**src/rtl/bcd_adder_fnd_scan.sv**
```systemverilog
// bcd_adder_fnd_scan: multi-digit BCD adder with a common-anode FND scan driver.
//   The adder latches two packed-BCD operands on i_load. It then adds them one digit
//   per clock, least significant digit first, applying decimal correction. When the
//   last digit is done, the result is committed to a display register. The display
//   register is scanned onto a multiplexed 7-segment display.
// Ports:
//   i_clk, i_reset_n        clock, asynchronous active-low reset
//   i_a, i_b, i_cin         packed BCD operands (digit 0 at [3:0]) and carry-in
//   i_load                  start strobe, sampled only in IDLE
//   i_en                    display enable (0 blanks every digit)
//   o_busy, o_done          add in progress / one-cycle commit pulse
//   o_carry, o_err          committed decimal carry-out / invalid-digit flag
//   o_digit, o_fndFont      active-low digit enables / active-low {dp,g,f,e,d,c,b,a}
module bcd_adder_fnd_scan #(
  parameter int DIGITS   = 4,
  parameter int SCAN_DIV = 100000,
  parameter int LZB      = 0
) (
  input  logic                  i_clk,
  input  logic                  i_reset_n,
  input  logic [4*DIGITS-1:0]   i_a,
  input  logic [4*DIGITS-1:0]   i_b,
  input  logic                  i_cin,
  input  logic                  i_load,
  input  logic                  i_en,
  output logic                  o_busy,
  output logic                  o_done,
  output logic                  o_carry,
  output logic                  o_err,
  output logic [DIGITS-1:0]     o_digit,
  output logic [7:0]            o_fndFont
);

  localparam int IW = $clog2(DIGITS);
  localparam int CW = $clog2(SCAN_DIV);
  localparam logic [IW-1:0] K_LAST = IW'(DIGITS - 1);
  localparam logic [CW-1:0] C_LAST = CW'(SCAN_DIV - 1);

  typedef enum logic {IDLE, ADD} state_t;

  state_t                  state_q, state_d;
  logic [DIGITS-1:0][3:0]  a_q, b_q, shadow_q, disp_q, result;
  logic                    c_q, err_sh_q;
  logic [IW-1:0]           k_q;
  logic [4:0]              sum;
  logic [3:0]              sum_dig;
  logic                    sum_c, dig_err, last;

  logic [CW-1:0]           cnt_q;
  logic [IW-1:0]           idx_q, msnz;
  logic [7:0]              font_d;

  function automatic logic [7:0] seg7(input logic [3:0] d);
    case (d)
      4'd0:    seg7 = 8'hC0;
      4'd1:    seg7 = 8'hF9;
      4'd2:    seg7 = 8'hA4;
      4'd3:    seg7 = 8'hB0;
      4'd4:    seg7 = 8'h99;
      4'd5:    seg7 = 8'h92;
      4'd6:    seg7 = 8'h82;
      4'd7:    seg7 = 8'hF8;
      4'd8:    seg7 = 8'h80;
      4'd9:    seg7 = 8'h90;
      default: seg7 = 8'hFF;
    endcase
  endfunction

  // One digit slice of the adder. The correction is applied to the raw sum even when
  // the input is not valid BCD; validity is reported only through the err flag.
  always_comb begin
    sum     = {1'b0, a_q[k_q]} + {1'b0, b_q[k_q]} + {4'b0, c_q};
    sum_c   = (sum > 5'd9);
    sum_dig = sum_c ? (sum[3:0] + 4'd6) : sum[3:0];
    dig_err = (a_q[k_q] > 4'd9) || (b_q[k_q] > 4'd9);
    last    = (k_q == K_LAST);
    result  = shadow_q;
    // The commit happens on the same edge as the last digit. The display is therefore
    // loaded with the shadow register plus the digit being produced on this cycle.
    result[k_q] = sum_dig;
  end

  always_comb begin
    state_d = state_q;
    case (state_q)
      IDLE:    if (i_load) state_d = ADD;
      ADD:     if (last)   state_d = IDLE;
      default: state_d = IDLE;
    endcase
  end

  assign o_busy = (state_q == ADD);

  always_ff @(posedge i_clk or negedge i_reset_n) begin
    if (!i_reset_n) begin
      state_q  <= IDLE;
      a_q      <= '0;
      b_q      <= '0;
      c_q      <= 1'b0;
      k_q      <= '0;
      err_sh_q <= 1'b0;
      shadow_q <= '0;
      disp_q   <= '0;
      o_carry  <= 1'b0;
      o_err    <= 1'b0;
      o_done   <= 1'b0;
    end else begin
      state_q <= state_d;
      o_done  <= 1'b0;
      case (state_q)
        IDLE: if (i_load) begin
          a_q      <= i_a;
          b_q      <= i_b;
          c_q      <= i_cin;
          k_q      <= '0;
          err_sh_q <= 1'b0;
          shadow_q <= '0;
        end
        ADD: begin
          shadow_q <= result;
          c_q      <= sum_c;
          err_sh_q <= err_sh_q | dig_err;
          k_q      <= k_q + 1'b1;
          if (last) begin
            disp_q  <= result;
            o_carry <= sum_c;
            o_err   <= err_sh_q | dig_err;
            o_done  <= 1'b1;
          end
        end
        default: ;
      endcase
    end
  end

  // Font for the digit currently selected by the scan index.
  always_comb begin
    msnz = '0;
    for (int unsigned i = 0; i < DIGITS; i++)
      if (disp_q[i] != 4'd0) msnz = IW'(i);
    if (o_err)
      font_d = 8'hBF;
    else if ((LZB != 0) && (idx_q != '0) && (idx_q > msnz))
      font_d = 8'hFF;
    else
      font_d = seg7(disp_q[idx_q]);
    // The decimal point overrides blanking, so a blanked top digit still shows the carry.
    if (o_carry && (idx_q == K_LAST))
      font_d[7] = 1'b0;
  end

  always_ff @(posedge i_clk or negedge i_reset_n) begin
    if (!i_reset_n) begin
      cnt_q     <= '0;
      idx_q     <= '0;
      o_digit   <= '1;
      o_fndFont <= 8'hFF;
    end else begin
      if (cnt_q == C_LAST) begin
        cnt_q <= '0;
        idx_q <= (idx_q == K_LAST) ? '0 : idx_q + 1'b1;
      end else begin
        cnt_q <= cnt_q + 1'b1;
      end
      if (i_en) begin
        o_digit   <= ~(DIGITS'(1) << idx_q);
        o_fndFont <= font_d;
      end else begin
        o_digit   <= '1;
        o_fndFont <= 8'hFF;
      end
    end
  end

endmodule

```
**config.mk**
```make
export PLATFORM = ihp-sg13g2
export DESIGN_NAME = bcd_adder_fnd_scan
export DESIGN_NICKNAME = d
export VERILOG_FILES = /design/src/rtl/bcd_adder_fnd_scan.sv
export SDC_FILE = /design/constraint.sdc
export NUM_CORES = 1
export LEC_CHECK = 0
export BUFFER_PORTS_ARGS = -buffer_cell sg13g2_buf_2
export CAP_MARGIN = 20
export CORE_MARGIN = 25
export CORE_UTILIZATION = 58
export CTS_CLUSTER_SIZE = 4
export DETAILED_ROUTE_END_ITERATION = 8
export PLACE_DENSITY = 0.84
export SLEW_MARGIN = 20
export SYNTH_ARGS = -nofsm -noshare
export SYNTH_HDL_FRONTEND = slang
export SYNTH_SLANG_ARGS = --single-unit
```
**constraint.sdc**
```tcl
create_clock -name i_clk -period 2.5 [get_ports i_clk]
set_clock_uncertainty 0.15 [all_clocks]
set_input_delay 0.25 -clock i_clk [delete_from_list [all_inputs] [get_ports i_clk]]
set_output_delay 0.25 -clock i_clk [all_outputs]
set_load 0.01 [all_outputs]
```
**ihp-sg13g2_excerpts/config.mk**
```make
# From ihp-sg13g2/config.mk (excerpt)
# The design's config.mk overrides what is set with ?=.
export DONT_USE_CELLS += \
sg13g2_lgcp_1 \
sg13g2_sighold \
sg13g2_slgcp_1 \
sg13g2_dfrbp_2
export CORE_MARGIN ?= 17.5
export PLACE_DENSITY ?= 0.65
export MIN_ROUTING_LAYER    ?= Metal2
export MAX_ROUTING_LAYER    ?= Metal5
```
**ihp-sg13g2_excerpts/tech.lef**
```lef
# From ihp-sg13g2/lef/sg13g2_tech.lef (excerpt)
LAYER Metal1
  TYPE ROUTING ;
  DIRECTION HORIZONTAL ;
  PITCH 0.42 ;
  WIDTH 0.16 ;
END Metal1
LAYER Metal2
  TYPE ROUTING ;
  DIRECTION VERTICAL ;
  PITCH 0.48 ;
  WIDTH 0.20 ;
END Metal2
LAYER Metal3
  TYPE ROUTING ;
  DIRECTION HORIZONTAL ;
  PITCH 0.42 ;
  WIDTH 0.20 ;
END Metal3
LAYER Metal4
  TYPE ROUTING ;
  DIRECTION VERTICAL ;
  PITCH 0.48 ;
  WIDTH 0.20 ;
END Metal4
LAYER Metal5
  TYPE ROUTING ;
  DIRECTION HORIZONTAL ;
  PITCH 0.42 ;
  WIDTH 0.20 ;
END Metal5
# From ihp-sg13g2/lef/sg13g2_stdcell.lef (excerpt)
SITE CoreSite
  CLASS CORE ;
  SIZE 0.48 BY 3.78 ;
END CoreSite
```
**ihp-sg13g2_excerpts/setRC.tcl**
```tcl
# From ihp-sg13g2/setRC.tcl (excerpt)
# kohm/um and pF/um, for estimates until the routed wires are extracted.
set_layer_rc -layer Metal2 -resistance 2.53519E-03 -capacitance 1.69121E-04
set_layer_rc -layer Metal3 -resistance 1.54329E-03 -capacitance 1.82832E-04
set_layer_rc -layer Metal4 -resistance 6.31424E-04 -capacitance 1.66454E-04
set_layer_rc -layer Metal5 -resistance 6.84051E-04 -capacitance 8.57431E-05
set_wire_rc -signal -resistance 2.07259E-03 -capacitance 1.73072E-04
set_wire_rc -clock -resistance 2.48603E-03 -capacitance 1.44812E-04
```
**ihp-sg13g2_excerpts/cells.lib**
```liberty
/* Parts of the Liberty data used for synthesis and timing (excerpt, values as in the source). It
   holds, for a selection of cell families, the type with the most instances after synthesis of the
   first run. It also covers part of the worst setup path after synthesis of the first run. Some of
   that path's arcs have their delay table, in full. Where several tables fit an arc's edges, the
   slowest sets its delay; tables that set no delay on this path are left out. Everything else is
   left out. */
/* ihp-sg13g2/lib/sg13g2_stdcell_typ_1p20V_25C.lib */
library (sg13g2_stdcell_typ_1p20V_25C) {
  delay_model : table_lookup;
  capacitive_load_unit (1,pf);
  leakage_power_unit : "1pW";
  time_unit : "1ns";
  voltage_unit : "1V";
  nom_temperature : 25;
  nom_voltage : 1.2;
  operating_conditions (sg13g2_stdcell_typ_1p20V_25C) {
    process : 1;
    temperature : 25;
    voltage : 1.2;
  }
  lu_table_template (TIMING_DELAY_7x7ds1) {
    variable_1 : input_net_transition;
    variable_2 : total_output_net_capacitance;
  }
  cell (sg13g2_buf_4) {
    area : 14.5152;
    pin (X) {
      direction : "output";
      function : "A";
      timing () {
        related_pin : "A";
        timing_sense : positive_unate;
        timing_type : combinational;
        cell_rise (TIMING_DELAY_7x7ds1) {
          index_1 ("0.0186, 0.0966, 0.174, 0.3294, 0.6408, 1.263, 2.5074");
          index_2 ("0.001, 0.0936, 0.156, 0.2592, 0.432, 0.72, 1.2");
          values ( \
            "0.0708627, 0.146472, 0.190494, 0.262318, 0.382614, 0.582578, 0.915767", \
            "0.112562, 0.189354, 0.233147, 0.305124, 0.425221, 0.625319, 0.958699", \
            "0.142069, 0.221334, 0.264958, 0.336668, 0.456993, 0.657009, 0.989728", \
            "0.186016, 0.270647, 0.313167, 0.384914, 0.504516, 0.704125, 1.03711", \
            "0.250398, 0.343617, 0.387176, 0.458528, 0.576566, 0.774763, 1.10751", \
            "0.343592, 0.452729, 0.497676, 0.567669, 0.685707, 0.882699, 1.21466", \
            "0.476174, 0.609273, 0.659483, 0.731131, 0.84833, 1.04444, 1.3752" \
          );
        }
      }
    }
    pin (A) {
      direction : "input";
      capacitance : 0.00370215;
      rise_capacitance : 0.0038592;
      fall_capacitance : 0.00354511;
    }
  }
  cell (sg13g2_dfrbpq_1) {
    area : 48.9888;
    cell_leakage_power : 510.516;
    pin (Q) {
      direction : "output";
      function : "IQ";
    }
    pin (CLK) {
      direction : "input";
      capacitance : 0.00276968;
      rise_capacitance : 0.00296935;
      fall_capacitance : 0.00253673;
    }
    pin (D) {
      direction : "input";
      capacitance : 0.00141962;
      rise_capacitance : 0.00140953;
      fall_capacitance : 0.00142972;
    }
    pin (RESET_B) {
      direction : "input";
      capacitance : 0.00508666;
      rise_capacitance : 0.00509659;
      fall_capacitance : 0.00507838;
    }
    ff (IQ,IQN) {
      clear : "RESET_B'";
      clocked_on : "CLK";
      next_state : "D";
    }
  }
  cell (sg13g2_mux2_1) {
    area : 18.144;
    cell_leakage_power : 246.339;
    pin (X) {
      direction : "output";
      function : "(!S*A0)+(S*A1)";
    }
    pin (A0) {
      direction : "input";
      capacitance : 0.00278055;
      rise_capacitance : 0.00282301;
      fall_capacitance : 0.00273808;
    }
    pin (A1) {
      direction : "input";
      capacitance : 0.00288461;
      rise_capacitance : 0.0029269;
      fall_capacitance : 0.00284232;
    }
    pin (S) {
      direction : "input";
      capacitance : 0.00505031;
      rise_capacitance : 0.00509659;
      fall_capacitance : 0.00500403;
    }
  }
  cell (sg13g2_nand2_1) {
    area : 7.2576;
    cell_leakage_power : 81.2456;
    pin (Y) {
      direction : "output";
      function : "!(A*B)";
    }
    pin (A) {
      direction : "input";
      capacitance : 0.00288593;
      rise_capacitance : 0.00292764;
      fall_capacitance : 0.00284422;
    }
    pin (B) {
      direction : "input";
      capacitance : 0.00297812;
      rise_capacitance : 0.00309603;
      fall_capacitance : 0.0028602;
    }
  }
  cell (sg13g2_o21ai_1) {
    area : 9.072;
    cell_leakage_power : 126.64;
    pin (Y) {
      direction : "output";
      function : "!((A1+A2)*B1)";
      timing () {
        related_pin : "A2";
        timing_sense : negative_unate;
        timing_type : combinational;
        cell_fall (TIMING_DELAY_7x7ds1) {
          index_1 ("0.0186, 0.0966, 0.174, 0.3294, 0.6408, 1.263, 2.5074");
          index_2 ("0.001, 0.0234, 0.039, 0.0648, 0.108, 0.18, 0.3");
          values ( \
            "0.0393224, 0.133673, 0.19786, 0.304057, 0.481726, 0.777599, 1.27088", \
            "0.0625656, 0.168741, 0.233757, 0.340186, 0.518086, 0.81456, 1.30742", \
            "0.0752713, 0.197652, 0.26575, 0.373535, 0.551716, 0.848064, 1.34173", \
            "0.0903018, 0.244209, 0.320506, 0.435625, 0.617644, 0.914489, 1.40805", \
            "0.105905, 0.314431, 0.408094, 0.540585, 0.739224, 1.04678, 1.54334", \
            "0.119384, 0.412472, 0.536391, 0.703169, 0.938571, 1.28172, 1.80436", \
            "0.127418, 0.532428, 0.707497, 0.935265, 1.23622, 1.65535, 2.25106" \
          );
        }
      }
    }
    pin (A1) {
      direction : "input";
      capacitance : 0.00337155;
      rise_capacitance : 0.00346418;
      fall_capacitance : 0.00327892;
    }
    pin (A2) {
      direction : "input";
      capacitance : 0.0033406;
      rise_capacitance : 0.00352754;
      fall_capacitance : 0.00315366;
    }
    pin (B1) {
      direction : "input";
      capacitance : 0.00320963;
      rise_capacitance : 0.00329962;
      fall_capacitance : 0.00311964;
    }
  }
  cell (sg13g2_xnor2_1) {
    area : 14.5152;
    pin (Y) {
      direction : "output";
      function : "!(A^B)";
      timing () {
        related_pin : "B";
        timing_sense : positive_unate;
        timing_type : combinational;
        when : "A";
        cell_fall (TIMING_DELAY_7x7ds1) {
          index_1 ("0.0186, 0.0966, 0.174, 0.3294, 0.6408, 1.263, 2.5074");
          index_2 ("0.001, 0.0234, 0.039, 0.0648, 0.108, 0.18, 0.3");
          values ( \
            "0.0719399, 0.16319, 0.226812, 0.332832, 0.510714, 0.807499, 1.30246", \
            "0.103958, 0.197621, 0.261463, 0.36738, 0.544958, 0.841922, 1.3369", \
            "0.124748, 0.219568, 0.283388, 0.389361, 0.566959, 0.863857, 1.35867", \
            "0.154555, 0.252014, 0.315671, 0.421833, 0.598694, 0.895938, 1.39053", \
            "0.19492, 0.296388, 0.360298, 0.466335, 0.643191, 0.939194, 1.43381", \
            "0.244924, 0.354675, 0.419307, 0.524735, 0.701758, 0.997893, 1.49123", \
            "0.304219, 0.432399, 0.497355, 0.60497, 0.782212, 1.07803, 1.5721" \
          );
        }
      }
    }
    pin (A) {
      direction : "input";
      capacitance : 0.00562179;
      rise_capacitance : 0.00565498;
      fall_capacitance : 0.0055886;
    }
    pin (B) {
      direction : "input";
      capacitance : 0.00508831;
      rise_capacitance : 0.00510961;
      fall_capacitance : 0.00506701;
    }
  }
}
```
## After elaboration in Yosys (flattened, before gate mapping)

Memory sizes are Yosys's and may differ from the RTL's.
Index checks and enable logic that the tools add are counted.

| storage, ports and cells | value |
|---|---|
| bits in registers | 103 |
| memory bits (read-only) | 112 |
| input port bits | 37 |
| output and inout port bits | 16 |
| logic and storage cells | 82 |
| memories | 1 |

Memories:

| name | depth | width | rd ports | clocked after Yosys merged registers in | wr ports | RTL line | source |
|---|---|---|---|---|---|---|---|
| (no name shown) | 16 | 7 | 1 | 0 | 0 | 54 | `case (d)` |

| operators by class | value |
|---|---|
| add/subtract/negate cells | 6 |
| magnitude comparators | 6 |
| equality and inequality tests | 4 |
| shift operators | 1 |
| muxes and demuxes | 29 |
| bitwise gates (word level) | 3 |
| reduce and logical (&&, ||, !) cells | 5 |

Operators with widths:

| operator | count |
|---|---|
| case mux 16 bit (2 select lines) | 1 |
| binary-select mux 4 bit (select 2 bit) | 3 |
| 2-to-1 mux 4 bit | 6 |
| adder 17 x 1 -> 17 bit, second input constant | 1 |
| == test 17 bit, second input constant | 1 |
| 2-to-1 mux 17 bit | 1 |
| bitwise mux 16 bit | 1 |
| 2-to-1 mux 16 bit | 1 |
| 2-to-1 mux 8 bit | 2 |
| demux 4 bit (select 2 bit) | 1 |
| greater-than comparator 4 bit, second input constant | 2 |
| 2-to-1 mux 1 bit | 7 |
| < comparator 2 x 3 -> 1 bit, second input constant | 2 |
| case mux 1 bit (2 select lines) | 3 |
| adder 4 x 4 -> 5 bit | 1 |
| adder 5 x 1 -> 5 bit | 1 |
| greater-than comparator 5 x 4 -> 1 bit, second input constant | 1 |
| adder 2 x 1 -> 2 bit, second input constant | 2 |
| adder 4 x 3 -> 4 bit, second input constant | 1 |
| == test 2 bit, second input constant | 2 |
| 2-to-1 mux 2 bit | 2 |
| NOT 4 bit | 1 |
| case mux 2 bit (2 select lines) | 1 |
| AND reduction 2 bit | 2 |
| 7 further kinds | 8 |

## Longest topological paths before layout

Gate-level depths: netlist of the first run.

| depth | value |
|---|---|
| depth after elaboration | 8 |
| depth in mapped cells | 12 |
| mapped depth without buffers | 8 |

## Least setup slack after synthesis of the first run

Ideal clock, no wire load.

| timing path | value |
|---|---|
| path type | reg2reg |
| from | register k_q[1] |
| to | register shadow_q[7] (netlist name) |
| library setup time | 0.123 ns |
| arrival | 1.575 ns |
| setup slack | 0.652 ns |
| stages on the path, launching flop included | 12 |
| path buffers | 3 |
| clock period less this slack | 1.848 ns |
| cells stage by stage | dfrbpq_1 buf_16 mux4_1 o21ai_1 a21oi_2 or3_1 buf_4 xnor2_1 a221oi_1 a21o_1 buf_4 o21ai_1 |

| between the ends | value |
|---|---|
| longest elaborated chain between the ends | 8 |
| elaborated cells between the ends (all ways) | 16 |
| those cells by class | add/sub (3); order compare (3); mux (9); reduce/logical (1) |

RTL lines:

| element | RTL line | source |
|---|---|---|
| start, declared | 44 | `logic [IW-1:0] k_q;` |
| start signal, assigned | 123 | `k_q <= k_q + 1'b1;` |
| binary-select mux 4 bit (select 2 bit) | 72 | `sum = {1'b0, a_q[k_q]} + {1'b0, b_q[k_q]} + {4'b0, c_q};` |
| 2-to-1 mux 4 bit (implied by the code) | 72 |  |
| adder 4 x 4 -> 5 bit | 72 |  |
| adder 5 x 1 -> 5 bit | 72 |  |
| adder 4 x 3 -> 4 bit or greater-than comparator 5 x 4 -> 1 bit (tied branches) | 74, 73 |  |
| 2-to-1 mux 4 bit | 74 | `sum_dig = sum_c ? (sum[3:0] + 4'd6) : sum[3:0];` |
| bitwise mux 16 bit (*) | 80 | `result[k_q] = sum_dig;` |
| case mux 16 bit (2 select lines) (*) | 110 | `case (state_q)` |
| end signal, assigned | 120 | `shadow_q <= result;` |
| end, declared | 42 | `logic [DIGITS-1:0][3:0] a_q, b_q, shadow_q, disp_q, result;` |

Mark *: on every way between the ends. The rest lies on a longest branch, timed or not. The select of a mux whose other input is x is not followed.
A chain may end at the register's enable or synchronous reset.

## Worst setup path after layout of the first run

| timing path | value |
|---|---|
| from | register k_q[0] |
| to | register shadow_q[3] (netlist name) |

The elaborated chain is that of the path after synthesis.

## Use of the excerpt's cells after synthesis of the first run

Instances and area:

| cell type | count | area (um2) |
|---|---|---|
| dfrbpq_1 | 99 | 4849.9 |
| mux2_1 | 50 | 907.2 |
| o21ai_1 | 34 | 308.4 |
| nand2_1 | 25 | 181.4 |
| xnor2_1 | 15 | 217.7 |
| buf_4 | 5 | 72.6 |
| types not in the excerpt (28) | 189 | 2195.3 |
| total | 417 | 8732.6 |

## Cell delays on the worst setup path before layout of the first run

Ideal clock, no wire load.

| launch | value |
|---|---|
| path type | reg2reg |
| clock arrival at the launching flip-flop | 0.0000 ns |

Arcs:

| cell type | timing arc | transitions | input slew (ns) | load capacitance (pF) | cell delay (ns) | output arrival (ns) |
|---|---|---|---|---|---|---|
| dfrbpq_1 | CLK to Q | rise to rise | 0.0000 | 0.0173 | 0.1948 | 0.1948 |
| buf_16 | A to X | rise to rise | 0.0798 | 0.0385 | 0.0931 | 0.2879 |
| mux4_1 | S0 to X | rise to fall | 0.0263 | 0.0181 | 0.2605 | 0.5484 |
| o21ai_1 | A1 to Y | fall to rise | 0.0847 | 0.0152 | 0.1926 | 0.7410 |
| a21oi_2 | A2 to Y | rise to fall | 0.1873 | 0.0226 | 0.1469 | 0.8879 |
| or3_1 | A to X | fall to fall | 0.1051 | 0.0036 | 0.1706 | 1.0585 |
| buf_4 | A to X | fall to fall | 0.0363 | 0.0140 | 0.0800 | 1.1385 |
| xnor2_1 | B to Y | fall to fall | 0.0265 | 0.0029 | 0.0831 | 1.2216 |
| a221oi_1 | B1 to Y | fall to rise | 0.0425 | 0.0027 | 0.1189 | 1.3404 |
| a21o_1 | B1 to X | rise to rise | 0.1120 | 0.0039 | 0.0999 | 1.4403 |
| buf_4 | A to X | rise to rise | 0.0334 | 0.0141 | 0.0895 | 1.5299 |
| o21ai_1 | A2 to Y | rise to fall | 0.0322 | 0.0014 | 0.0452 | 1.5751 |

| at the end point | value |
|---|---|
| arrival | 1.5751 ns |
| data required time | 2.2272 ns |
| setup slack | 0.6522 ns |

==> metrics.md, run 1 <==
| Metric | Value |
|---|---|
| Worst Path Required | around 2.6 ns |
| Top Family by Delay on Critical Path | compound AO/OA/AOI/OAI gates |
| Slew Limit Fails | 0 |
| Vias per cell | around 6.2 |
| Failing checks | fanout limit |
| Post-synth top cells | dfrbpq_1 (99), mux2_1 (50), o21ai_1 (34), inv_1 (25), nand2_1 (25) |
| RSZ-0062 raised after global routing | false |
| Reg-to-Reg Start | k_q[0] |
| Startpoint Class | flop |
| Final period util | 0.878 |
| Hold EP | c_q |
| First-pass DRT Iterations | 4 |
| Pin count of the biggest net entering global routing | 17 |
| P&R area growth vs syn | 15.5% |
| Yosys warns | 1 |
| Vias in the first global route | 3490 |
| Critical-path top delay cell | dfrbpq_1 |
| Crit. End Element | flop |
| Max-fanout violation count | 1 |
| Netlist cell types | 34 |
| PD cells | 632 nW/um2 |
| Core area | 14700 um2 |
| Critical-path cell list | buf_1 -> mux4_1 -> a22oi_1 -> a21oi_1 -> xnor2_1 -> nor3_1 -> o21ai_1 -> a21o_1 -> o21ai_1 |
| Detailed-route wire length | 14.5 mm |
| Crit path largest cell delay | between 0.3 and 0.4 ns |
| Worst slew pin tran | 0.484 ns |
| Main flop type after synthesis | dfrbpq_1 |
| Crit path time final | 2.19 ns |
| Fraction of layout cells with a size suffix above 1 | 0.144 |
| Clock root buffer | buf_4 |
| Net Count, Synth | 454 |
| Leak pwr | 369 nW |
| Yosys top cell by area | dfrbpq_1 |
| First-pass GRT wire length | around 23 mm |
| H-tree depth | 4 |
| CP Class | reg2reg |
| Initial Util | 0.592 |
| Max_slew headroom | 0.807 |
| Io pins | 53 |
| #FFs+latches synth | 99 |
| CTS sink count | 99 |
| Cell Area, Synth | about 8700 um2 |
| Sequential-to-total area share from yosys stat | 0.555 |
| Top cells by area, synth | dfrbpq_1 (56%), mux2_1 (10%), mux4_1 (5.2%), o21ai_1 (3.5%), xnor2_1 (2.5%) |
| Clock Latency Late Sink | between 0.3 and 0.4 ns |
| Fmax | approximately 460 MHz |
| Clock-pin slew on the worst setup and hold paths | 0.04 ns |
| Worst Path Max Fanout | 8 |
| Mapped Cells | between 400 and 500 |
| Number of port buffers | 52 |
| Max-Cap Viols | 0 |
| Longest Clk Path Bufs | 2 |
| Antenna Nets Post-Route | 0 |
| Top-area cell type share of the netlist area | 0.555 |
| Die width | ~170 um |
| Antenna cells | 0 |
| Outcome | complete, but fails checks |
| Vias | 3374 |
| Worst r2r path cells | 9 |
| CTS Buf Count | 17 |
| Most numerous cell in the Yosys netlist | dfrbpq_1 |
| Gr usage total | 0.0691 |
| Die boundary height | 173 um |
| Setup slack, reg-to-reg | around 0.3 ns |
| Setup TNS | 0 ns |
| R2R Path End | shadow_q[3] |
| Drt drc | 0 |
| Hpwl dp | 10.2 mm |
| Initial DRC Count | just over 200 |
| Initial antenna violation count | 0 |
| Syn_area_per_cell | 20.9 um2 |
| Worst VDD drop | 9.36 mV |
| Arr. time, crit path | 2.25 ns |
| Most common cell on crit path | o21ai_1 |
| Nets | 566 |
| Worst hold start | i_cin |
| FP Rows | 32 |
| Worst Hold Class | in2reg |
| Worst path bufs/invs | 1 |
| Routed length per instance | 26.9 um |
| Fin. Hold Viols | 0 |
| Total chip power | 6.37 mW |
| Hold Path Depth | 4 |
| TritonCTS clock tree | built |
| Grt ovf | 0 |
| Final setup fails | 0 |
| Die area | 29800 um2 |
| Routability cong. | roughly 0.5 |
| Tap Count | 0 |
metal layers:
layer | GRT usage | routed length [um] | vias to the layer above
Metal1 | - | - | 1769
Metal5 | 0 | 0 | -
Metal4 | 0.00169 | 553 | 0
Metal2 | 0.181 | 7860 | 1516
Metal3 | 0.103 | 6130 | 89
repair_timing:
item                                   CTS  global route
endpoints found under the hold margin   41             0
hold buffers                            34             0
setup buffers                            0             0
resized for setup                        0             0
worst min-delay path: stages:
cell and delay [ns]:
buf_2 0.06, mux2_1 0.09, nor2_1 0.04, a21oi_1 0.05
per-stage QoR:
step	cell area [um2]	util	hold slack, ns	setup WS, ns	std cells
2_1_floorplan	8730	-	0.109	0.652	417
3_3_place_gp	9070	0.615	0.119	0.438	476
3_5_place_dp	9070	0.615	0.126	0.370	476
4_1_cts	10100	0.684	0.0464	0.334	540
5_1_grt	10100	0.684	0.0577	0.145	540
6_report	10100	0.684	0.0591	0.306	540
report_power, final:
group | internal, mW | switching (mW)
clock network | 0.499 | 0.392
logic | 1.05 | 1.31
registers | 2.89 | 0.225
cells by family after synthesis:
| family | Yosys count | synth area share |
|---|---|---|
| xor gates and xnor gates | 24 | 0.0399 |
| muxes | 62 | 0.156 |
| and+or+nand+nor | 114 | 0.115 |
| AOI/OAI and AO/OA | 64 | 0.0723 |
| DFF | 99 | 0.555 |
| buffers and inverters | 54 | 0.0615 |
sequential cells by signal, summed over array words and instances (netlist names), 2 cells and up:
name       flops
a_q           16
shadow_q      12
cnt_q         17
b_q           16
o_fndFont      8
o_digit        4
disp_q        16
k_q            2
idx_q          2
worst max-delay path by stage:
stage | start | end | slack [ns] | cells past startpoint
2_1_floorplan | k_q[1] | shadow_q[7] | 0.65 | 11
3_3_place_gp | k_q[0] | disp_q[15] | 0.44 | 9
3_5_place_dp | k_q[0] | shadow_q[11] | 0.37 | 9
4_1_cts | k_q[0] | shadow_q[11] | 0.33 | 9
5_1_grt | k_q[0] | disp_q[15] | 0.15 | 9
6_report | k_q[0] | shadow_q[3] | 0.31 | 9
layout make-up:
type	instances	area (um2)
Clock buffer	17	392
Clock inverter	13	70.8
Fill cell	625	4660
Inverter	26	143
Multi-Input combinational cell	264	3350
Sequential cell	99	4850
Timing Repair Buffer	121	1290
cell usage in the layout, fill, tap and decap left out, types with 2 or more instances in the layout:
master          n
dfrbpq_1       99
and2_1          8
o21ai_1        34
nand2_1        25
and3_1          2
mux2_1         50
a221oi_1        4
or2_1           3
nand2_2         2
buf_2          55
nand3_1        16
buf_1          32
xor2_1          9
a21o_1          5
xnor2_1        15
dlygate4sd3_1  34
inv_1          38
nor2b_1         5
a21oi_1        17
nand3b_1        2
a22oi_1         3
mux4_1         12
and4_1          4
nor2_1         24
nand2b_1        9
nor3_1          8
buf_8          16
nor4_1          3
(Power assumes the default switching activity.)
==> run 2, diff against run 1 <==
--- a/config.mk
+++ b/config.mk
@@ -5,12 +5,13 @@
 export SDC_FILE = /design/constraint.sdc
 export NUM_CORES = 1
 export LEC_CHECK = 0
-export BUFFER_PORTS_ARGS = -buffer_cell sg13g2_buf_2
+export BUFFER_PORTS_ARGS = -buffer_cell sg13g2_buf_4
 export CAP_MARGIN = 20
-export CORE_MARGIN = 25
+export CORE_MARGIN = 22
 export CORE_UTILIZATION = 58
 export CTS_CLUSTER_SIZE = 4
 export DETAILED_ROUTE_END_ITERATION = 8
+export GPL_TIMING_DRIVEN = 0
 export PLACE_DENSITY = 0.84
 export SLEW_MARGIN = 20
 export SYNTH_ARGS = -nofsm -noshare
==> metrics.md, run 2 (synthesized netlist as in run 1, its figures left out) <==
| Metric | Value |
|---|---|
| Outcome | complete, but fails checks |
| Metal4 WL | 689 um |
| Fmax | 428 MHz |
| CTS Buf Count | 17 |
| Pin count of the biggest net entering global routing | 17 |
| Clock Latency Late Sink | 0.34 ns |
| Most frequent cells in the layout | dfrbpq_1 (99), buf_4 (57), mux2_1 (50), buf_1 (44), inv_1 (38) |
| Die width | 167 um |
| Total chip power | 6.77 mW |
| Clock root buffer | buf_4 |
| Metal2 layer wirelength in the final routing | 8.52 mm |
| First-pass GRT wire length | 24.4 mm |
| Fraction of layout cells with a size suffix above 1 | 0.157 |
| Clock power share | 0.133 |
| Switching Share | 0.299 |
| Gr usage total | 0.0773 |
| Hpwl dp | between 10 and 15 mm |
| Max_slew headroom | 0.880 |
| Worst Hold Class | in2reg |
| RSZ-0062 raised after global routing | false |
| Antenna cells | 0 |
| Max-Cap Viols | 0 |
| Most common cell after layout, fill and taps aside | dfrbpq_1 |
| CTS sink count | 99 |
| Crit path largest cell delay | 0.35 ns |
| Worst Path Required | approximately 2.6 ns |
| Pint | around 4.7 mW |
| Arr. time, crit path | 2.41 ns |
| Detailed-route wire length | 15.4 mm |
| Setup bufs post-CTS | 0 |
| P&R area growth vs syn | 22.4% |
| Io pins | 53 |
| Longest Clk Path Bufs | 2 |
| Core area | 14800 um2 |
| Die area | 27800 um2 |
| Sequential power share | 0.457 |
| Drt drc | 0 |
| Vias per cell | 6.34 |
| Worst Path Max Fanout | 8 |
| CP Class | reg2reg |
| Worst VDD drop | 8.84 mV |
| Tap Count | 0 |
| Initial Util | 0.590 |
| Top Family by Delay on Critical Path | buffers and inverters |
| Post-cts resize count | 0 |
| Max-fanout violation count | 1 |
| Die boundary height | ~170 um |
| H-tree depth | 4 |
| Final setup fails | 0 |
| Net Sw Power | 2.03 mW |
| Initial antenna violation count | 0 |
| FP Rows | 32 |
| Worst slew pin tran | 0.302 ns |
| Initial DRC Count | 181 |
| Leak pwr | 352 nW |
| Vias | 3556 |
| Fin. Hold Viols | 0 |
| Setup TNS | 0 ns |
| Logic pwr share | 0.411 |
| Startpoint Class | flop |
| Vias in the first global route | 3539 |
| Slew Limit Fails | 0 |
| Number of port buffers | 51 |
| Crit path time final | between 2 and 2.5 ns |
| Antenna Nets Post-Route | 0 |
| Critical-path top delay cell | mux4_1 |
| Routability cong. | 0.530 |
| Routed length per instance | between 20 and 30 um |
| Nets | 587 |
| WL Metal3 | 6.18 mm |
| Final period util | 0.935 |
| Grt ovf | 0 |
| Max reg flops | 17 |
| Clock-pin slew on the worst setup and hold paths | 0.04 ns |
| Failing checks | fanout limit |
| TritonCTS clock tree | built |
| PD cells | about 630 nW/um2 |
| Crit. End Element | flop |
| First-pass DRT Iterations | 4 |
| Critical-path cell list | buf_8 -> buf_2 -> buf_1 -> mux4_1 -> buf_8 -> buf_1 -> and2_1 -> or3_1 -> buf_4 -> xnor2_1 -> a221oi_1 -> a21o_1 -> buf_4 -> o21ai_1 |
| Register name with the most flops | cnt_q |
| Worst path bufs/invs | 7 |
-- run 2: cell count changes in the layout (fill, tap and decap cells not counted), sizes merged --
cell	before	now
dlygate4sd3	34	33
buf	104	126
-- run 2: per-stage QoR --
step | hold slack, ns | setup WS [ns] | cells | cell area [um2] | utilization
after floorplan | 0.109 | 0.652 | 417 | 8730 | -
after global placement | 0.121 | 0.488 | 468 | 9470 | 0.640
after detailed placement | 0.121 | 0.198 | 498 | 9690 | 0.655
after CTS | 0.0346 | 0.186 | 561 | 10700 | 0.722
after global routing | 0.0291 | 0.0323 | 561 | 10700 | 0.722
final | 0.0528 | 0.162 | 561 | 10700 | 0.722
-- run 2: power by group through the flow --
stage / logic, mW / clock network [mW] / registers [mW]
after floorplan: 2.12 / 0 / 3.04
after global placement: 2.54 / 0 / 3.09
after detailed placement: 2.70 / 0 / 3.11
after CTS: 2.75 / 0.908 / 3.09
after global routing: 3.01 / 0.966 / 3.12
final: 2.78 / 0.898 / 3.09
-- run 2: timing repair --
action,4_1_cts,5_1_grt
hold buffers,33,0
endpoints found under the hold margin,42,0
setup endpoints to repair,0,0
-- run 2: final timing paths --
check | depth (start not counted) | start | end | slack (ns)
min in group asynchronous | 2 | i_reset_n | k_q[1] | 0.08
max | 14 | k_q[0] | shadow_q[3] | 0.16
min reg2reg | 1 | cnt_q[3] | cnt_q[3] | 0.13
max reg2reg | 14 | k_q[0] | shadow_q[3] | 0.16
min | 2 | i_load | shadow_q[8] | 0.05
max in group asynchronous | 5 | i_reset_n | a_q[6] | 1.25
-- run 2: area by class of cell --
class,instances,area (um2)
clock buffers,17,392
multi-input cells,264,3350
flip-flops and latches,99,4850
clock inverters,13,70.8
inverters,26,143
plain buffers,28,394
fillers,588,4110
repair buffers,114,1500
-- run 2: routing by layer --
| metal | share of wire | track usage | vias to the layer above |
|---|---|---|---|
| Metal5 | 0.0012 | 0 | - |
| Metal4 | 0.045 | 0 | 3 |
| Metal3 | 0.40 | 0.110 | 118 |
| Metal2 | 0.55 | 0.211 | 1625 |
| Metal1 | - | - | 1810 |
==> run 3, diff against run 2 <==
--- a/config.mk
+++ b/config.mk
@@ -8,11 +8,12 @@
 export BUFFER_PORTS_ARGS = -buffer_cell sg13g2_buf_4
 export CAP_MARGIN = 20
 export CORE_MARGIN = 22
-export CORE_UTILIZATION = 58
+export CORE_UTILIZATION = 59
+export CTS_BUF_LIST = sg13g2_buf_8
 export CTS_CLUSTER_SIZE = 4
 export DETAILED_ROUTE_END_ITERATION = 8
 export GPL_TIMING_DRIVEN = 0
-export PLACE_DENSITY = 0.84
+export PLACE_DENSITY = 0.85
 export SLEW_MARGIN = 20
 export SYNTH_ARGS = -nofsm -noshare
 export SYNTH_HDL_FRONTEND = slang
==> metrics.md, run 3 (synthesized netlist as in run 1, its figures left out) <==
| Metric | Value |
|---|---|
| Core area | 14700 um2 |
| Top Family by Delay on Critical Path | buffers and inverters |
| H-tree depth | 4 |
| Final period util | 0.915 |
| Io pins | 53 |
| Number of port buffers | 51 |
| Routed length per instance | 26.2 um |
| Vias | 3314 |
| Crit path time final | 2.29 ns |
| Worst VDD drop | 14.8 mV |
| Gr usage total | 0.0688 |
| Clock root buffer | buf_8 |
| Startpoint Class | flop |
| Fmax | 437 MHz |
| Pin count of the biggest net entering global routing | 17 |
| Final setup fails | 0 |
| Worst Path Max Fanout | 8 |
| Max_slew headroom | 0.883 |
| Critical-path cell list | buf_8 -> buf_2 -> buf_1 -> mux4_1 -> buf_8 -> buf_1 -> and2_1 -> or3_1 -> buf_4 -> xnor2_1 -> a221oi_1 -> a21o_1 -> buf_4 -> o21ai_1 |
| Grt ovf | 0 |
| PD cells | 660 nW/um2 |
| Placed Area | roughly 9700 um2 |
| TritonCTS clock tree | built |
| Drt drc | 0 |
| Die boundary height | 166 um |
| Die area | 27400 um2 |
| Die width | 166 um |
| Metal2 layer wirelength in the final routing | 7.58 mm |
| Tap Count | 0 |
| Fin. Hold Viols | 0 |
| Slew Limit Fails | 0 |
| Vias in the first global route | ~3400 |
| Vias per cell | 6.28 |
| P&R area growth vs syn | 16.4% |
| FP Rows | 32 |
| Crit path largest cell delay | 0.33 ns |
| Register name with the most flops | cnt_q |
| Max-Cap Viols | 0 |
| Setup bufs post-CTS | 0 |
| Placed Instances | 498 |
| Arr. time, crit path | between 2 and 2.5 ns |
| First-pass GRT wire length | roughly 22 mm |
| WP depth | 14 |
| Initial antenna violation count | 0 |
| Crit. End Element | flop |
| CP Class | reg2reg |
| Setup slack, reg-to-reg | approximately 0.21 ns |
| Hpwl dp | 10.8 mm |
| Detailed-route wire length | 13.8 mm |
| Post-Route Hold Slack | 0.0355 ns |
| Worst path bufs/invs | 7 |
| Antenna Nets Post-Route | 0 |
| Max reg flops | 17 |
| Most common cell after layout, fill and taps aside | dfrbpq_1 |
| Clock Latency Late Sink | 0.23 ns |
| RSZ-0062 raised after global routing | false |
| First-pass DRT Iterations | 4 |
| Worst r2r path cells | 14 |
| Worst Path Required | 2.45 ns |
| Antenna cells | 0 |
| Leak pwr | 363 nW |
| Initial DRC Count | 177 |
| Metal4 WL | 354 um |
| Initial Util | 0.594 |
| Hold Path Depth | 3 |
| Failing checks | fanout limit |
| CTS Buf Count | 17 |
| WL Metal3 | roughly 5.9 mm |
| Routability cong. | roughly 0.53 |
| Max-fanout violation count | 1 |
| Hold Buf Count CTS | 0 |
| Final Util | 0.692 |
| Clock-pin slew on the worst setup and hold paths | 0.03 ns |
| Nets | 554 |
| Most frequent cells in the layout | dfrbpq_1 (99), buf_4 (56), mux2_1 (50), buf_1 (44), inv_1 (38) |
| Worst slew pin tran | 0.292 ns |
| Setup TNS | 0 ns |
| Critical-path top delay cell | mux4_1 |
| Cell area after layout | 10200 um2 |
| Non-Filler Instances | 528 |
| Worst Hold Class | in2reg |
| Outcome | complete, but fails checks |
| Fraction of layout cells with a size suffix above 1 | 0.167 |
| Longest Clk Path Bufs | 2 |
| CTS sink count | a little under 100 |
| Post-cts resize count | 0 |
## run 3: tightest hold or removal path: stages
cell	delay [ns]
buf_4	0.07
o21ai_1	0.04
inv_1	0.02
## run 3: layer usage
layer | track usage | vias to the layer above | part of all wire
Metal5 | 0 | - | 0
Metal4 | 0 | 0 | 0.026
Metal3 | 0.101 | 76 | 0.43
Metal2 | 0.184 | 1505 | 0.55
Metal1 | - | 1733 | -
## run 3: power by group
part / total, mW / internal [mW] / switching (mW)
logic: 2.73 / 1.32 / 1.41
registers: 3.08 / 2.90 / 0.182
clock network: 0.901 / 0.511 / 0.389
total: 6.71 / 4.73 / 1.98
## run 3: worst paths after layout
kind	endpoint	start
min in group asynchronous	shadow_q[4]	i_reset_n
worst min register to register	shadow_q[6]	shadow_q[6]
max in group asynchronous	a_q[1]	i_reset_n
worst max-delay path	shadow_q[11]	k_q[0]
worst max register to register	shadow_q[11]	k_q[0]
worst min-delay path	o_fndFont[6]	i_en
## run 3: layout make-up
type | count | area, um2
plain buffers | 28 | 394
clock buffers | 17 | 401
clock inverters | 13 | 70.8
fillers | 629 | 4530
inverters | 26 | 143
multi-input cells | 264 | 3350
flip-flops and latches | 99 | 4850
repair buffers | 81 | 958
## run 3: per-stage QoR
step	setup WS (ns)	power [mW]
after floorplan	0.652	5.16
after global placement	0.491	5.63
after detailed placement	0.235	5.81
after CTS	0.226	6.73
after global routing	0.0892	7.06
final	0.213	6.71
